==> config.mk <==
export PLATFORM = asap7
export DESIGN_NAME = prism_out_capture
export DESIGN_NICKNAME = d
export VERILOG_FILES = /design/src/rtl/prism_out_capture.sv
export SDC_FILE = /design/constraint.sdc
export NUM_CORES = 1
export LEC_CHECK = 0
export BUFFER_PORTS_ARGS = -buffer_cell BUFx2_ASAP7_75t_R
export CORE_MARGIN = 1
export CORE_UTILIZATION = 55
export CORNER = TC
export DETAILED_ROUTE_END_ITERATION = 10
export GPL_ROUTABILITY_DRIVEN = 0
export PLACE_DENSITY = 0.74
export REMOVE_ABC_BUFFERS = 1
export SLEW_MARGIN = 15
export SYNTH_ARGS = -nofsm -noshare
export SYNTH_HDL_FRONTEND = slang
export SYNTH_SLANG_ARGS = --single-unit
==> constraint.sdc <==
# times in ps, capacitances in fF
create_clock -name clk -period 640 [get_ports clk]
set_clock_uncertainty 10 [all_clocks]
set_input_delay 0 -clock clk [delete_from_list [all_inputs] [get_ports clk]]
set_output_delay 0 -clock clk [all_outputs]
set_load 5 [all_outputs]
==> src/rtl/prism_out_capture.sv <==
// Timestamped change-capture FIFO for the PRISM out_data bus.
// Each change of the monitored word is queued with a free-running timestamp.
module prism_out_capture #(
  parameter  int DEPTH = 8,
  parameter  int DW    = 13,
  parameter  int TSW   = 16,
  localparam int CW    = $clog2(DEPTH) + 1
) (
  input  logic          clk,
  input  logic          rst_n,
  input  logic          enable,
  input  logic          clear,
  input  logic [DW-1:0] out_data,
  input  logic          rd_en,
  output logic [31:0]   rd_data,
  output logic [CW-1:0] count,
  output logic          empty,
  output logic          full,
  output logic          overflow,
  input  logic [CW-1:0] thresh,
  output logic          irq
);

  localparam int AW  = CW - 1;
  localparam int PAD = 32 - TSW - DW;

  logic [DW-1:0]  prev;
  logic [TSW-1:0] ts;
  logic [AW-1:0]  wptr;
  logic [AW-1:0]  rptr;
  logic [CW-1:0]  cnt;
  logic           ovf;

  logic [DW-1:0]  mem_d [DEPTH];
  logic [TSW-1:0] mem_t [DEPTH];

  logic chg;
  logic push;
  logic pop;

  assign chg  = enable && (out_data != prev);
  assign pop  = rd_en && !empty;
  // A pop on a full FIFO frees the slot the push needs.
  assign push = chg && (!full || pop);

  assign count    = cnt;
  assign empty    = (cnt == '0);
  assign full     = (cnt == CW'(DEPTH));
  assign overflow = ovf;
  assign irq      = (thresh != '0) && (cnt >= thresh);

  assign rd_data = empty ? 32'd0
                 : {mem_t[rptr], {PAD{1'b0}}, mem_d[rptr]};

  always_ff @(posedge clk or negedge rst_n) begin
    if (!rst_n) begin
      prev <= '0;
    end else begin
      prev <= out_data;
    end
  end

  always_ff @(posedge clk or negedge rst_n) begin
    if (!rst_n) begin
      ts <= '0;
    end else if (clear) begin
      ts <= '0;
    end else if (enable) begin
      ts <= ts + TSW'(1);
    end
  end

  always_ff @(posedge clk or negedge rst_n) begin
    if (!rst_n) begin
      wptr <= '0;
      rptr <= '0;
      cnt  <= '0;
      ovf  <= 1'b0;
    end else if (clear) begin
      wptr <= '0;
      rptr <= '0;
      cnt  <= '0;
      ovf  <= 1'b0;
    end else begin
      if (push) begin
        wptr <= wptr + AW'(1);
      end
      if (pop) begin
        rptr <= rptr + AW'(1);
      end
      unique case ({push, pop})
        2'b10:   cnt <= cnt + CW'(1);
        2'b01:   cnt <= cnt - CW'(1);
        default: cnt <= cnt;
      endcase
      if (chg && !push) begin
        ovf <= 1'b1;
      end
    end
  end

  // Storage is deliberately left unreset; only pointers gate visibility.
  always_ff @(posedge clk) begin
    if (push && !clear) begin
      mem_d[wptr] <= out_data;
      mem_t[wptr] <= ts;
    end
  end

endmodule

==> qor.yml, run 1 <==
placed_design:
  io_buffers: 58
  dp.cells: 1602
  dp_hpwl_mm: 2.18
  pre_cts_slack_ps: 197
critical_path:
  critPathLaunch: "rptr[0]"
  required_ps: 630
  crit_path_end_kind: "output port"
  reg2reg_from: "prev[6]"
  reg2regPathDepth: 7
  r2r_end: "mem_t[5][10]"
  reg2reg_slack_ps: 189
  cpMaxStageDelayCell: "DFFASRHQNx1"
  arrival_ps: 476
  crit_fanout: 64
  cp-endpoint: "rd_data[0]"
  slowest_delay_ps: 103
  startpoint_type: "register"
  crit_type: "reg -> out"
  cp_cell_sequence: "BUFx3, NAND2x1, OA211x2, OR3x1, AND3x1, BUFx2"
pwr:
  peakVddDrop_mv: 2.68
  p_clk_share_pct: 24.6
  pwr-share-seq_pct: 42.1
  pwr-share-comb_pct: 33.3
  finalPower_mw: 1.75
  internal_power_mw: 1.21
  power_density_nw_per_um2: 8370
  switchingPower_mw: 0.545
  switching_share_pct: 31.1
  p_leak_nw: 193
synth:
  ys_seq_area_share_pct: 42.6
  synth_comb_area_leader: "simple AND/OR/NAND/NOR gates"
  yosysTopAreaCellShare_pct: 34.8
  synth_compound_area_share_pct: 20.5
  synth_xor_area_share_pct: 2.48
  syn_inst: 1484
  synth.distinct_cells: 37
  synth_seq_cells: 272
  ys_top_cells_by_area: "DFFHQNx1 (35%), NAND2x1 (9.8%), DFFASRHQNx1 (7.8%), OA211x2 (7.1%), AND2x2 (5.7%)"
  ys.warnings.count: 1
  syn_area_um2: 194
  synth.avg_cell_area_um2: 0.131
  yosys.area_share.simple_pct: 25.0
  synth.most_common_cell: "DFFHQNx1"
  synthFlopType: "DFFHQNx1"
  synth_fa_ha_area_share_pct: 0.240
  synth_top_area_cell: "DFFHQNx1"
  synth_common_cells: "DFFHQNx1 (232), NAND2x1 (218), INVx1 (134)"
  async_flop_share_pct: 14.7
timing:
  min_period_over_period_pct: 75.9
  rsz0062_at_grt: "no"
  fin_ws_ps: 154
  fin_setup_tns_ps: 0
  hold_viol: 0
  min_period_ps: 486
  slew_viol_final: 0
  relSlewSlack_pct: 26.4
  setup_violations: 0
  maxClockFrequency_mhz: 2060
  tightestPinTransition_ps: 236
die:
  row_count: 69
  die-area_um2: 432
  core_um2: 349
  die_height_um: 20.8
  io_pins: 62
  start_util_pct: 55.6
  die_w_um: 20.8
cts:
  cts_tree: "done"
  hold_buffers: 87
  post-cts-setup-buffers: 0
  cts_root_buffer: "BUFx4"
  cts.repair.resized: 0
  ctsHtreeMaxLevel: 2
  cts.sinks: 272
  cts_inserted_buffers: 34
  clockBufferDepth: 3
  clkTransAtPathRegs_ps: 16
  clk_latency_ps: 95
detailed_routing:
  dr.first_iter.drc_count: 405
  drc_errors: 0
  viasPerCell: 7.42
  route.final.wire_length_mm: 3.86
  ant_nets: 0
  avgRoutedWirePerCell_um: 2.20
  first_pass_iters: 4
  num_vias: 12998
grt:
  track_usage_pct: 10.8
  grt_use_m3_pct: 21.3
  grt_pass1_vias: 11596
  grt_pass1_wl_mm: 6.02
  grt-busiest-layer: "M2"
  overflow: 0
  use_m2_pct: 26.8
  use_m4_pct: 2.67
  grt_max_degree: 94
min_path:
  min_from: "out_data[5]"
  hold_path.class: "in -> reg"
layout:
  fin_nets: 1611
  diodes: 0
  layout.cells.non_filler: 1752
  drive_above_1_share_pct: 39.2
  fill_cells: 1846
  area_growth_pct: 7.82
job:
  max_cap_viol_count: 0
status:
  status: "finished, final reports clean"
==> metrics by stage <==
stage | hold slack [ps] | area (um2) | util [%]
3_5_place_dp | 8.37 | 194 | 55.6
4_1_cts | 0.841 | 209 | 60.0
6_report | 5.20 | 209 | 60.0
5_1_grt | 0.849 | 209 | 60.0
2_1_floorplan | -31.2 | 184 | -
3_3_place_gp | 8.47 | 194 | 55.6
==> critical path: cells and delay by family, from the launching register on <==
family                 cells  cell delay [ps]
buffers and inverters      2              115
flip-flops                 1              103
AO/OA/AOI/OAI              1               45
AND/OR/NAND/NOR            3               72
==> cells in the final DEF, fill, tap and decap left out, types with 11 or more instances in the layout <==
cell type,instances
BUFx2,157
OR3x1,67
BUFx8,34
OAI21x1,18
AO21x2,44
XOR2x2,14
DFFASRHQNx1,40
DFFHQNx1,232
OA211x2,119
AND3x1,47
AOI21x1,67
XNOR2x1,11
INVx1,133
AND2x2,126
NOR2x1,31
NAND2x1,218
TIEHIx1,40
AND4x1,12
OA21x2,80
OR4x1,15
BUFx3,12
AO21x1,38
==> worst min path at each step <==
stage	endpoint	slack, ps	cells past startpoint
detailed placement	prev[2]	8	1
finish	prev[5]	5	6
floorplan	count[0]	-31	0
global route	prev[5]	0.8	6
global placement	prev[2]	8	1
CTS	prev[10]	0.8	6
==> layer usage <==
| layer | vias to the layer above | routed length, um |
|---|---|---|
| M7 | - | 0 |
| M6 | 0 | 0 |
| M5 | 2 | 75 |
| M4 | 89 | 438 |
| M3 | 777 | 1850 |
| M2 | 7099 | 1490 |
| M1 | 5031 | - |
==> power groups by stage <==
stage	combinational, mW	sequential, mW	clock, mW
5_1_grt	0.612	0.743	0.451
2_1_floorplan	0.469	0.792	0
3_3_place_gp	0.569	0.752	0
6_report	0.585	0.737	0.431
4_1_cts	0.585	0.738	0.433
3_5_place_dp	0.573	0.753	0
==> sequential cells by signal, indices dropped and copies added, names as in the netlist <==
signal,cells
ts,16
prev,13
mem_d,104
overflow,1
wptr,3
mem_t,128
rptr,3
count,4
==> cell type report <==
class | instances | area, um2 | share of cell area (%)
clock buffer | 62 | 8.84 | 4.22
inverter | 136 | 5.99 | 2.86
sequential | 272 | 82.8 | 39.6
tie | 43 | 1.88 | 0.898
multi-input combinational | 939 | 93.5 | 44.7
timing repair buffer | 162 | 12.3 | 5.86
tap | 138 | 4.02 | 1.92
==> cells by family after synthesis <==
| kind of cell | after synthesis |
|---|---|
| xor+xnor | 29 |
| buf+inv | 271 |
| simple gates | 541 |
| fa+ha+maj | 3 |
| flops | 272 |
| compound gates | 366 |
| other cells | 2 |
No activity file was read; power rests on OpenSTA's default activity.
==> inputs of run 2 (changes only) <==
clock period = 475 ps   (was 640 ps; I/O delays follow)
==> qor.yml, run 2 (synthesis results as in run 1) <==
status:
  status: "finished, final reports clean"
detailed_routing:
  first_pass_iters: 4
  viasPerCell: 7.44
  avgRoutedWirePerCell_um: 2.18
  wirelength_m2_mm: 1.51
  drc_errors: 0
  route.final.wire_length_mm: 3.84
  ant_nets: 0
  num_vias: 13125
  wl_m4_um: 442
  dr.first_iter.drc_count: 272
  wl_m3_mm: 1.79
die:
  core_um2: 349
  row_count: 69
  die_height_um: 20.8
  start_util_pct: 55.6
  die_w_um: 20.8
  die-area_um2: 432
  io_pins: 62
critical_path:
  cp_cell_sequence: "BUFx24, NAND2x1, OA211x2, OR3x1, AND3x1, BUFx2"
  critPathTopFamily: "simple AND/OR/NAND/NOR gates"
  arrival_ps: 459
  crit_type: "reg -> out"
  required_ps: 465
  path_buf_inv: 2
  slowest_delay_ps: 75
  crit_path_end_kind: "output port"
  startpoint_type: "register"
  crit_fanout: 139
  cpMaxStageDelayCell: "DFFASRHQNx1"
pwr:
  switchingPower_mw: 0.730
  internal_power_mw: 1.60
  pwr-share-comb_pct: 34.2
  power_density_nw_per_um2: 11100
  peakVddDrop_mv: 3.88
  p_leak_nw: 195
  p_clk_share_pct: 23.4
  switching_share_pct: 31.3
  pwr-share-seq_pct: 42.4
layout:
  area_growth_pct: 8.25
  fill_cells: 1827
  layout.cells.non_filler: 1763
  diodes: 0
  final_util_pct: 60.2
  drive_above_1_share_pct: 39.6
  final_cell_mix: "DFFHQNx1 (232), NAND2x1 (218), BUFx2 (166)"
  layout_commonest_cell: "DFFHQNx1"
  largest_reg_flops: 128
  fin_nets: 1622
  reg_top3: "mem_t: 128 flops, mem_d: 104 flops, ts: 16 flops"
  largest_register: "mem_t"
cts:
  clk_latency_ps: 94
  clockBufferDepth: 3
  cts_inserted_buffers: 35
  cts_tree: "done"
  cts.sinks: 272
  clkTransAtPathRegs_ps: 15
  ctsHtreeMaxLevel: 2
  post-cts-setup-buffers: 0
  cts_root_buffer: "BUFx4"
grt:
  grt_pass1_vias: 11705
  grt_pass1_wl_mm: 5.98
  overflow: 0
  grt_max_degree: 140
  track_usage_pct: 10.7
placed_design:
  dp.cells: 1613
  dp_hpwl_mm: 2.21
  pre_cts_slack_ps: 62.9
  io_buffers: 58
timing:
  rsz0062_at_grt: "no"
  slew_viol_final: 0
  relSlewSlack_pct: 7.13
  hold_viol: 0
  holdWs_ps: 3.33
  min_period_ps: 469
  fin_ws_ps: 6.15
  min_period_over_period_pct: 98.7
  tightestPinTransition_ps: 297
  maxClockFrequency_mhz: 2130
  setup_violations: 0
min_path:
  hold_path.class: "in -> async"
job:
  max_cap_viol_count: 0
-- run 2: metal layers --
layer / global-route usage [%] / vias to the layer above / share of wire, %
M7: 0 / - / 0
M6: 0 / 0 / 0
M5: 2.12 / 0 / 2.2
M4: 2.19 / 90 / 12
M3: 20.7 / 804 / 47
M2: 27.1 / 7180 / 39
M1: - / 5051 / -
-- run 2: worst paths after layout --
| kind | startpoint | to | slack, ps | cells after the start |
|---|---|---|---|---|
| min in group clk | out_data[3] | prev[3] | 5 | 6 |
| min | rst_n | prev[7] | 3 | 6 |
| max | rptr[0] | rd_data[23] | 6 | 6 |
| min reg2reg | mem_d[6][10] | mem_d[6][10] | 42 | 1 |
| max reg2reg | prev[0] | mem_t[7][8] | 56 | 7 |
| max in group asynchronous | rst_n | ts[1] | 403 | 6 |
-- run 2: repair_timing --
action                     in CTS  in global routing
hold endpoints to repair      175                  0
hold buffers                   87                  0
setup endpoints to repair       0                  0
resized for setup               0                  0
-- run 2: cell type report --
cell class | count | area [um2] | share of cell area, %
Clock buffer | 63 | 8.21 | 3.91
Inverter | 136 | 5.99 | 2.85
Multi-Input combinational cell | 939 | 93.5 | 44.5
Sequential cell | 272 | 82.8 | 39.4
Tap cell | 138 | 4.02 | 1.91
Tie cell | 43 | 1.88 | 0.895
Timing Repair Buffer | 172 | 13.7 | 6.54
-- run 2: power by group through the flow --
stage | sequential [mW] | clock, mW | combinational [mW]
after floorplan | 1.05 | 0 | 0.582
after global placement | 1.01 | 0 | 0.772
after detailed placement | 1.01 | 0 | 0.778
after CTS | 0.991 | 0.550 | 0.794
after global routing | 0.997 | 0.574 | 0.830
final | 0.990 | 0.547 | 0.798
-- run 2: metrics by stage --
stage / TNS [ps] / total power [mW] / area, um2
after floorplan: -16272 / 1.63 / 184
after global placement: 0 / 1.78 / 196
after detailed placement: 0 / 1.79 / 196
after CTS: 0 / 2.33 / 210
after global routing: 0 / 2.40 / 210
final: 0 / 2.33 / 210
-- run 2: tightest hold or removal path, delay by kind of cell --
kind,cells,cell delay [ps]
buffers and inverters,6,148
